`config.mk`:
```
export PLATFORM = ihp-sg13g2
export DESIGN_NAME = password_lock_param_flat
export DESIGN_NICKNAME = d
export VERILOG_FILES = /design/src/rtl/password_lock_param_if.sv /design/src/rtl/password_lock_param.sv /design/src/flat_wrapper.sv
export SDC_FILE = /design/constraint.sdc
export NUM_CORES = 1
export LEC_CHECK = 0
export BUFFER_PORTS_ARGS = -buffer_cell sg13g2_buf_2
export CAP_MARGIN = 20
export CORE_ASPECT_RATIO = 0.7
export CORE_MARGIN = 17
export CORE_UTILIZATION = 30
export CTS_CLUSTER_DIAMETER = 80
export DETAILED_ROUTE_END_ITERATION = 16
export GPL_ROUTABILITY_DRIVEN = 0
export HOLD_SLACK_MARGIN = 0.06
export PLACE_DENSITY = 0.53
export SLEW_MARGIN = 40
export SYNTH_ARGS = -nofsm -noshare
export SYNTH_HDL_FRONTEND = slang
export SYNTH_SLANG_ARGS = --single-unit
export TNS_END_PERCENT = 20
```
`constraint.sdc`:
```
create_clock -name clk -period 1.9 [get_ports clk]
set_input_delay 0.285 -clock clk [delete_from_list [all_inputs] [get_ports clk]]
set_output_delay 0.285 -clock clk [all_outputs]
set_load 0.02 [all_outputs]
```
`src/rtl/password_lock_param_if.sv`:
```
// password_lock_param_if: switch/strobe inputs and status/display outputs of the digit lock
// Optional macro: PASSWORD_PROGRAM_EN adds the prog input.
// Ports (master = board side, slave = lock):
//   digit_in  [DIGIT_W]                 digit value from switches
//   enter, clear                        level strobes, edge detected inside the lock
//   prog                                request code programming (PASSWORD_PROGRAM_EN only)
//   unlocked, lockout                   status LEDs
//   fail_cnt  [clog2(MAX_TRIES+1)]      consecutive failures
//   digit_idx [clog2(DIGITS+1)]         digits entered so far
//   seg_out   [7*DIGITS]                active-low segments, digit k at [7k+6:7k], bit 7k = a
interface password_lock_param_if #(
  parameter int DIGITS = 4,
  parameter int DIGIT_W = 4,
  parameter int MAX_TRIES = 3
);
  logic [DIGIT_W-1:0] digit_in;
  logic enter;
  logic clear;
`ifdef PASSWORD_PROGRAM_EN
  logic prog;
`endif
  logic unlocked;
  logic lockout;
  logic [$clog2(MAX_TRIES+1)-1:0] fail_cnt;
  logic [$clog2(DIGITS+1)-1:0] digit_idx;
  logic [7*DIGITS-1:0] seg_out;
`ifdef PASSWORD_PROGRAM_EN
  modport master(output digit_in, enter, clear, prog, input unlocked, lockout, fail_cnt, digit_idx, seg_out);
  modport slave(input digit_in, enter, clear, prog, output unlocked, lockout, fail_cnt, digit_idx, seg_out);
`else
  modport master(output digit_in, enter, clear, input unlocked, lockout, fail_cnt, digit_idx, seg_out);
  modport slave(input digit_in, enter, clear, output unlocked, lockout, fail_cnt, digit_idx, seg_out);
`endif
endinterface

```
`src/rtl/password_lock_param.sv`:
```
// password_lock_param: parametrised digit-sequence lock with seven-segment display, failure count and timed lockout
// Optional macro: PASSWORD_PROGRAM_EN adds a PROGRAM state that reloads the password from OPEN.
// Ports:
//   clk  system clock
//   rst  asynchronous reset, active-high
//   bus  password_lock_param_if.slave (digit_in, enter, clear, [prog] in; unlocked, lockout, fail_cnt, digit_idx, seg_out out)
module password_lock_param #(
  parameter int DIGITS = 4,
  parameter int DIGIT_W = 4,
  parameter logic [DIGITS*DIGIT_W-1:0] PASSWORD = 16'h1234,
  parameter int MAX_TRIES = 3,
  parameter int FAIL_CYCLES = 25_000_000,
  parameter int LOCK_CYCLES = 250_000_000
) (
  input logic clk,
  input logic rst,
  password_lock_param_if.slave bus
);
  localparam int CW = DIGITS * DIGIT_W;
  localparam int FW = $clog2(MAX_TRIES + 1);
  localparam int XW = $clog2(DIGITS + 1);
  localparam int TMAX = FAIL_CYCLES > LOCK_CYCLES ? FAIL_CYCLES : LOCK_CYCLES;
  localparam int TW = TMAX > 1 ? $clog2(TMAX) : 1;
  localparam logic [6:0] HEX [16] = '{7'h40, 7'h79, 7'h24, 7'h30, 7'h19, 7'h12, 7'h02, 7'h78,
                                      7'h00, 7'h10, 7'h08, 7'h03, 7'h46, 7'h21, 7'h06, 7'h0E};
  typedef enum logic [2:0] {
    ENTRY, CHECK, OPEN, FAIL, LOCKOUT
`ifdef PASSWORD_PROGRAM_EN
    , PROGRAM
`endif
  } state_t;
  state_t r_state, w_state;
  logic [CW-1:0] r_buf, w_buf, w_buf_wr, w_pw;
  logic [XW-1:0] r_idx, w_idx;
  logic [FW-1:0] r_fail, w_fail, w_fail_inc;
  logic [TW-1:0] r_timer, w_timer;
  logic r_enter, r_clear, w_ent, w_clr;
  logic [7*DIGITS-1:0] w_seg;
`ifdef PASSWORD_PROGRAM_EN
  logic [CW-1:0] r_pw, w_pw_nxt;
  assign w_pw = r_pw;
`else
  assign w_pw = PASSWORD;
`endif
  // clear has priority: a simultaneous enter edge is dropped
  assign w_clr = bus.clear & ~r_clear;
  assign w_ent = bus.enter & ~r_enter & ~w_clr;
  assign w_fail_inc = r_fail + FW'(1);
  // digit 0 lives in the most significant slot of the buffer
  always_comb begin
    w_buf_wr = r_buf;
    for (int k = 0; k < DIGITS; k++)
      if (r_idx == XW'(k)) w_buf_wr[CW-1-DIGIT_W*k -: DIGIT_W] = bus.digit_in;
  end
  always_comb begin
    w_state = r_state;
    w_buf = r_buf;
    w_idx = r_idx;
    w_fail = r_fail;
    w_timer = r_timer;
`ifdef PASSWORD_PROGRAM_EN
    w_pw_nxt = r_pw;
`endif
    case (r_state)
      ENTRY:
        if (r_idx == XW'(DIGITS)) w_state = CHECK;
        else if (w_clr) begin
          w_buf = '0;
          w_idx = '0;
        end else if (w_ent) begin
          w_buf = w_buf_wr;
          w_idx = r_idx + XW'(1);
        end
      CHECK: begin
        w_buf = '0;
        w_idx = '0;
        if (r_buf == w_pw) begin
          w_state = OPEN;
          w_fail = '0;
        end else if (w_fail_inc < FW'(MAX_TRIES)) begin
          w_state = FAIL;
          w_fail = w_fail_inc;
          w_timer = TW'(FAIL_CYCLES - 1);
        end else begin
          w_state = LOCKOUT;
          w_fail = FW'(MAX_TRIES);
          w_timer = TW'(LOCK_CYCLES - 1);
        end
      end
      FAIL: begin
        w_state = r_timer == '0 ? ENTRY : FAIL;
        w_timer = r_timer == '0 ? '0 : r_timer - TW'(1);
      end
      LOCKOUT: begin
        w_state = r_timer == '0 ? ENTRY : LOCKOUT;
        w_timer = r_timer == '0 ? '0 : r_timer - TW'(1);
        w_fail = r_timer == '0 ? '0 : r_fail;
      end
      OPEN:
        if (w_clr) w_state = ENTRY;
`ifdef PASSWORD_PROGRAM_EN
        else if (w_ent && bus.prog) begin
          w_state = PROGRAM;
          w_buf = '0;
          w_idx = '0;
        end
      PROGRAM:
        if (w_clr) begin
          w_state = ENTRY;
          w_buf = '0;
          w_idx = '0;
        end else if (w_ent && r_idx == XW'(DIGITS - 1)) begin
          w_pw_nxt = w_buf_wr;
          w_state = ENTRY;
          w_buf = '0;
          w_idx = '0;
        end else if (w_ent) begin
          w_buf = w_buf_wr;
          w_idx = r_idx + XW'(1);
        end
`endif
      default: w_state = ENTRY;
    endcase
  end
  always_ff @(posedge clk or posedge rst)
    if (rst) begin
      r_state <= ENTRY;
      r_buf <= '0;
      r_idx <= '0;
      r_fail <= '0;
      r_timer <= '0;
      r_enter <= 1'b0;
      r_clear <= 1'b0;
`ifdef PASSWORD_PROGRAM_EN
      r_pw <= PASSWORD;
`endif
    end else begin
      r_state <= w_state;
      r_buf <= w_buf;
      r_idx <= w_idx;
      r_fail <= w_fail;
      r_timer <= w_timer;
      r_enter <= bus.enter;
      r_clear <= bus.clear;
`ifdef PASSWORD_PROGRAM_EN
      r_pw <= w_pw_nxt;
`endif
    end
  // entry-style states (ENTRY, CHECK, PROGRAM) show typed digits, dashes beyond idx
  always_comb begin
    w_seg = '0;
    for (int k = 0; k < DIGITS; k++)
      w_seg[7*k +: 7] = r_state == OPEN ? 7'h40 :
                        r_state == FAIL ? 7'h06 :
                        r_state == LOCKOUT ? (k == 0 ? 7'h47 : 7'h7F) :
                        XW'(k) < r_idx ? HEX[4'(r_buf[CW-1-DIGIT_W*k -: DIGIT_W])] : 7'h3F;
  end
  assign bus.seg_out = w_seg;
`ifdef PASSWORD_PROGRAM_EN
  assign bus.unlocked = r_state == OPEN || r_state == PROGRAM;
`else
  assign bus.unlocked = r_state == OPEN;
`endif
  assign bus.lockout = r_state == LOCKOUT;
  assign bus.fail_cnt = r_fail;
  assign bus.digit_idx = r_idx;
endmodule
```
`src/flat_wrapper.sv`:
```
// flat-port wrapper written by rule: the top's interface ports become plain ports
module password_lock_param_flat 
#(
  parameter int DIGITS = 4,
  parameter int DIGIT_W = 4,
  parameter logic [DIGITS*DIGIT_W-1:0] PASSWORD = 16'h1234,
  parameter int MAX_TRIES = 3,
  parameter int FAIL_CYCLES = 25_000_000,
  parameter int LOCK_CYCLES = 250_000_000
)
  (clk, rst, bus_digit_in, bus_enter, bus_clear, bus_unlocked, bus_lockout, bus_fail_cnt, bus_digit_idx, bus_seg_out);
  password_lock_param_if #(.DIGITS(DIGITS), .DIGIT_W(DIGIT_W), .MAX_TRIES(MAX_TRIES)) bus_i ();
  input logic clk;
  input logic rst;
  input wire logic [$bits(bus_i.digit_in)-1:0] bus_digit_in;
  input wire logic [$bits(bus_i.enter)-1:0] bus_enter;
  input wire logic [$bits(bus_i.clear)-1:0] bus_clear;
  output wire logic [$bits(bus_i.unlocked)-1:0] bus_unlocked;
  output wire logic [$bits(bus_i.lockout)-1:0] bus_lockout;
  output wire logic [$bits(bus_i.fail_cnt)-1:0] bus_fail_cnt;
  output wire logic [$bits(bus_i.digit_idx)-1:0] bus_digit_idx;
  output wire logic [$bits(bus_i.seg_out)-1:0] bus_seg_out;
  assign bus_i.digit_in = bus_digit_in;
  assign bus_i.enter = bus_enter;
  assign bus_i.clear = bus_clear;
  assign bus_unlocked = bus_i.unlocked;
  assign bus_lockout = bus_i.lockout;
  assign bus_fail_cnt = bus_i.fail_cnt;
  assign bus_digit_idx = bus_i.digit_idx;
  assign bus_seg_out = bus_i.seg_out;
  password_lock_param #(.DIGITS(DIGITS), .DIGIT_W(DIGIT_W), .PASSWORD(PASSWORD), .MAX_TRIES(MAX_TRIES), .FAIL_CYCLES(FAIL_CYCLES), .LOCK_CYCLES(LOCK_CYCLES)) u_core (.clk(clk), .rst(rst), .bus(bus_i));
endmodule
```
==> results of run 1 <==
-- worst max-delay path: stages, from the launching register on --
cell,delay [ns]
dfrbpq_1,0.24
buf_1,0.17
nand2_1,0.08
buf_1,0.14
nand2_1,0.30
nor3_1,0.16
a21oi_1,0.09
buf_2,0.11
-- registers in the layout (all words and copies together) (netlist names) --
name,count
u_core.r_state,3
u_core.r_clear,1
u_core.r_enter,1
u_core.r_buf,16
u_core.bus.digit_idx,3
u_core.bus.fail_cnt,2
u_core.r_timer,28
-- layer usage --
| metal | GRT usage | share of wire |
|---|---|---|
| Metal2 | 0.132 | 0.45 |
| Metal3 | 0.121 | 0.54 |
| Metal4 | 0 | 0.013 |
| Metal5 | 0 | 0 |
-- cells by family after synthesis --
logic type / count (synthesis)
AO/OA/AOI/OAI: 175
XOR/XNOR: 2
buffers and inverters: 75
flip-flops: 54
multiplexers: 23
AND/OR/NAND/NOR: 220
-- cells in the mapped netlist --
cell type and instances:
a21o_1 23, a21oi_1 51, a21oi_2 1, a221oi_1 11
a22oi_1 19, and2_1 14, and3_1 3, buf_1 35
buf_2 7, buf_4 6, buf_8 1, dfrbpq_1 54
inv_1 26, mux2_1 23, nand2_1 26, nand2_2 1
nand2b_1 26, nand3_1 12, nand3b_1 3, nand4_1 7
nor2_1 66, nor2_2 1, nor2b_1 18, nor2b_2 1
nor3_1 17, nor3_2 1, nor4_1 6, nor4_2 2
o21ai_1 70, or2_1 10, or3_1 4, or4_1 2
xor2_1 2
-- final cells by class --
cell class,instances,area share
clock inverter,2,0.00137
inverter,26,0.0180
sequential,54,0.333
timing repair buffer,96,0.0975
multi-input combinational,420,0.524
clock buffer,9,0.0267
-- layout by cell type (no fill, tap or decap), drive strengths merged, types with 23 or more instances in the layout --
cell type and count:
nor2 67, o21ai 70, nand2b 26, nand2 27, a21oi 52, buf 105
dfrbpq 54, inv 28, mux2 23, a21o 23
-- per-stage QoR --
| stage | worst slack [ns] | instance area (µm²) |
|---|---|---|
| finish | 0.155 | 7950 |
| global route | 0.00741 | 7950 |
| CTS | 0.0738 | 7940 |
| detailed placement | 0.219 | 7720 |
| global placement | 0.233 | 7720 |
| floorplan | 0.461 | 7370 |
-- power by group --
group          internal [W]  total [W]  switching (W)
clock network      0.000352   0.000636       0.000283
logic               0.00129    0.00336        0.00207
registers           0.00199    0.00222       0.000234
total               0.00363    0.00622        0.00258
-- path summary, 6_finish.rpt --
kind                            slack, ns                endpoint  depth (start not counted)               from
min in group asynchronous            0.43          u_core.r_enter                          2                rst
max in group asynchronous            0.90      u_core.r_timer[16]                          4                rst
worst min register to register       0.30       u_core.r_timer[4]                          2  u_core.r_timer[4]
worst max register to register       0.20  u_core.bus.fail_cnt[0]                          7  u_core.r_timer[0]
worst min-delay path                 0.20          u_core.r_enter                          1          bus_enter
worst max-delay path                 0.16          bus_seg_out[2]                          7  u_core.r_state[2]
==> out/metrics.csv, run 1 <==
metric,value,unit
status,completed,
synth.net_count,557,
clock_latency,0.18,ns
syn_inst,549,
cts_sinks,54,
nWellTaps,0,
max-vdd-ir-drop,11.9,mV
port_buffers,42,
synth-xor-area-share,0.00394,
area.sequential,0.00265,mm²
synth-seq-cells,54,
synth.cell_area,0.00737,mm²
fin_crit_sh,0.918,
cts_hold_buf,0,
numCtsBuffers,9,
overflow,0,
hp-class,in2reg,
total_power,0.00622,W
arrival,1.46,ns
cts_setup_buffers,0,
whs,0.201,ns
metal2_length,7510,µm
num_vias,4043,
fin_nets,615,
final_cells,607,
cts_buffer_depth,2,
cp-start-kind,register,
critical_path_class,reg2out,
drv_fanout,0,
relSlewSlack,0.847,
antenna_found_initial,0,
multi_input_area,0.00416,mm²
design.core.area,0.0240,mm²
cts-root-buf,buf_8,
synthTopCellsByArea,"dfrbpq_1 (36%), o21ai_1 (8.6%), nor2_1 (6.5%), a21oi_1 (6.3%), mux2_1 (5.7%)",
synth_area_leader_cell,dfrbpq_1,
dieArea,0.0366,mm²
cp-end-kind,output pin,
first_pass_iters,4,
wire_per_inst,27.7,µm
cts_htree_levels,3,
worst_slew_pin_slew,0.384,ns
drive_gt1_frac,0.100,
synthDistinctLibCells,33,
num_antenna_cells,0,
place_hpwl,13300,µm
row_count,34,
fmax,0.573,GHz
n_fill_cell,1621,
synth_compound_gate_area_share,0.240,
synth_area_per_cell,13.4,µm²
final.setup.tns,0,ns
power.leakage,1030,nW
cts_tree,done,
place_inst,596,
die_x,221,µm
grt_pass1_vias,4162,
rsz0062_at_grt,false,
dr_wl_metal3,9060,µm
postRouteAntennaNets,0,
ctsResizeCount,0,
fin_crit,1.74,ns
fin_util,0.331,
initial_core_util,0.307,
drt_iter0_drc,272,
maxCapViolCount,0,
die_h,165,µm
viasPerCell,6.66,
wl_metal4,216,µm
muxShareOfSynthArea,0.0566,
required,1.62,ns
synth_warnings,1,
grtUsageTotal,0.0632,
grt_start_max_net_pins,9,
skew,0.00335,ns
synthToLayoutAreaGrowth,7.80,%
p_per_area,782,mW/mm²
wl,16800,µm
final_max_slew_viol_count,0,
grt_pass1_wl,26800,µm
pin_count,43,
ys_seq_area_frac,0.359,
setup_viol,0,
finalHoldViolCount,0,
drc_errors,0,
synth_comb_area_leader,simple AND/OR/NAND/NOR gates,
crit_fanout,8,
path_clk_slew,0.03,ns
synth-simple-area-share,0.263,
synth_top_area_share,0.359,
Note: power is estimated with default switching activity, not from simulation.
==> run 2, diff against run 1 <==
==> constraint.sdc (replaced) <==
create_clock -name clk -period 1.9 [get_ports clk]
set_input_delay 0.19 -clock clk [delete_from_list [all_inputs] [get_ports clk]]
set_output_delay 0.19 -clock clk [all_outputs]
set_load 0.02 [all_outputs]
==> run 2 against run 1 <==
Effect of this change: sequential share of layout area is essentially flat; count of clock-buffer cells in the layout unchanged; register-to-register slack got worse by 0.02 ns; clock power about the same; non-clock buffer count unchanged.
==> out/metrics.csv, run 2 (synthesis gave the netlist of run 1 again) <==
metric,value,unit,change
power.leakage,1040,nW,was 1030 nW
grtUsageTotal,0.0614,,was 0.0632
rsz0062_at_grt,false,,unchanged
fin_crit_sh,0.905,,was 0.918
num_vias,3968,,was 4043
die_x,221,µm,unchanged
fin_crit,1.72,ns,was 1.74 ns
cts_htree_levels,3,,unchanged
drive_gt1_frac,0.0988,,was 0.100
cp-end-kind,register,,was output pin
cp-start-kind,register,,unchanged
num_antenna_cells,0,,unchanged
pin_count,43,,unchanged
drc_errors,0,,unchanged
die_h,165,µm,unchanged
worst_slew_pin_slew,0.421,ns,was 0.384 ns
max-vdd-ir-drop,5.34,mV,was 11.9 mV
design.core.area,0.0240,mm²,unchanged
cts_sinks,54,,unchanged
cts_tree,done,,unchanged
grt_pass1_wl,26100,µm,was 26800 µm
final.setup.tns,0,ns,unchanged
initial_core_util,0.307,,unchanged
first_pass_iters,4,,unchanged
whs,0.103,ns,was 0.201 ns
n_fill_cell,1601,,was 1621
row_count,34,,unchanged
nWellTaps,0,,unchanged
viasPerCell,6.54,,was 6.66
critical_path_class,reg2reg,,was reg2out
grt_pass1_vias,4103,,was 4162
largest_register,u_core.r_timer,,unchanged
postRouteAntennaNets,0,,unchanged
p_per_area,777,mW/mm²,was 782 mW/mm²
drt_iter0_drc,281,,was 272
ctsResizeCount,0,,unchanged
crit_fanout,8,,unchanged
skew,0.00318,ns,was 0.00335 ns
grt_start_max_net_pins,9,,unchanged
wl,16400,µm,was 16800 µm
dieArea,0.0366,mm²,unchanged
fin_nets,615,,unchanged
maxCapViolCount,0,,unchanged
arrival,1.76,ns,was 1.46 ns
numCtsBuffers,9,,unchanged
final_max_slew_viol_count,0,,unchanged
antenna_found_initial,0,,unchanged
relSlewSlack,0.832,,was 0.847
cts-root-buf,buf_8,,unchanged
overflow,0,,unchanged
place_hpwl,13100,µm,was 13300 µm
largest_reg_flops,28,,unchanged
fmax,0.582,GHz,was 0.573 GHz
wire_per_inst,27.1,µm,was 27.7 µm
cts_buffer_depth,2,,unchanged
hp-class,in2reg,,unchanged
cts_hold_buf,0,,unchanged
path_clk_slew,0.03,ns,about the same
drv_fanout,0,,unchanged
clock_latency,0.18,ns,about the same
synthToLayoutAreaGrowth,7.75,%,was 7.80%
mostFrequentLayoutCells,"o21ai_1 (70), nor2_1 (66), dfrbpq_1 (54), buf_1 (52), a21oi_1 (51)",,"was o21ai_1 (70), nor2_1 (65), dfrbpq_1 (54), buf_1 (53), a21oi_1 (51)"
cts_setup_buffers,0,,unchanged
status,completed,,unchanged
reg_top3,"u_core.r_timer x28, u_core.r_buf x16",,unchanged
finalHoldViolCount,0,,unchanged
mostFrequentLayoutCell,o21ai_1,,unchanged
port_buffers,42,,unchanged
required,1.94,ns,was 1.62 ns
setup_viol,0,,unchanged
## run 2: changes by cell type in the layout (fill, tap and decap cells not counted)
cell,change
inv_1,+1
buf_2,+1
nor2_1,+1
nor2_2,-1
buf_1,-1
inv_2,-1
## run 2: final timing paths
path	endpoint	cells after the start	startpoint	slack [ns]
max	u_core.r_timer[27]	7	u_core.r_buf[9]	0.18
min	u_core.r_enter	1	bus_enter	0.10
max reg2reg	u_core.r_timer[27]	7	u_core.r_buf[9]	0.18
min reg2reg	u_core.r_timer[7]	2	u_core.r_timer[7]	0.30
max in group asynchronous	u_core.r_buf[0]	4	rst	1.05
min in group asynchronous	u_core.r_enter	2	rst	0.29
## run 2: final cells by class
| cell class | instances | area, µm² | share of cell area |
|---|---|---|---|
| Sequential cell | 54 | 2650 | 0.333 |
| Timing Repair Buffer | 96 | 777 | 0.0978 |
| Clock buffer | 9 | 212 | 0.0267 |
| Clock inverter | 2 | 10.9 | 0.00137 |
| Multi-Input combinational cell | 420 | 4160 | 0.523 |
| Inverter | 26 | 142 | 0.0178 |
## run 2: worst max-delay path, cell delays in order (launching register included)
cell and delay, ns:
dfrbpq_1 0.21, nor2b_1 0.20, nand4_1 0.32, or2_1 0.27
a21oi_2 0.22, buf_2 0.19, a21oi_1 0.05, o21ai_1 0.11
## run 2: stage by stage
| stage | setup slack (ns) | total power [W] | cell area, µm² | std cells | util |
|---|---|---|---|---|---|
| 2_1_floorplan | 0.489 | 0.00453 | 7370 | 549 | - |
| 3_3_place_gp | 0.221 | 0.00554 | 7720 | 596 | 0.322 |
| 3_5_place_dp | 0.169 | 0.00557 | 7720 | 596 | 0.322 |
| 4_1_cts | 0.155 | 0.00621 | 7940 | 607 | 0.331 |
| 5_1_grt | 0.0168 | 0.00662 | 7940 | 607 | 0.331 |
| 6_report | 0.181 | 0.00617 | 7940 | 607 | 0.331 |
## run 2: per-layer routing
layer	global-route usage	wire length, µm	share of wire	up-vias
Metal5	0	16	0.00097	-
Metal3	0.117	8560	0.52	57
Metal1	-	-	-	2068
Metal2	0.129	7620	0.46	1840
Metal4	0	238	0.014	3
## run 2: where the power goes
part / switching, W / internal (W) / total, W
clock network: 0.000282 / 0.000352 / 0.000635
logic: 0.00202 / 0.00129 / 0.00331
registers: 0.000242 / 0.00199 / 0.00223
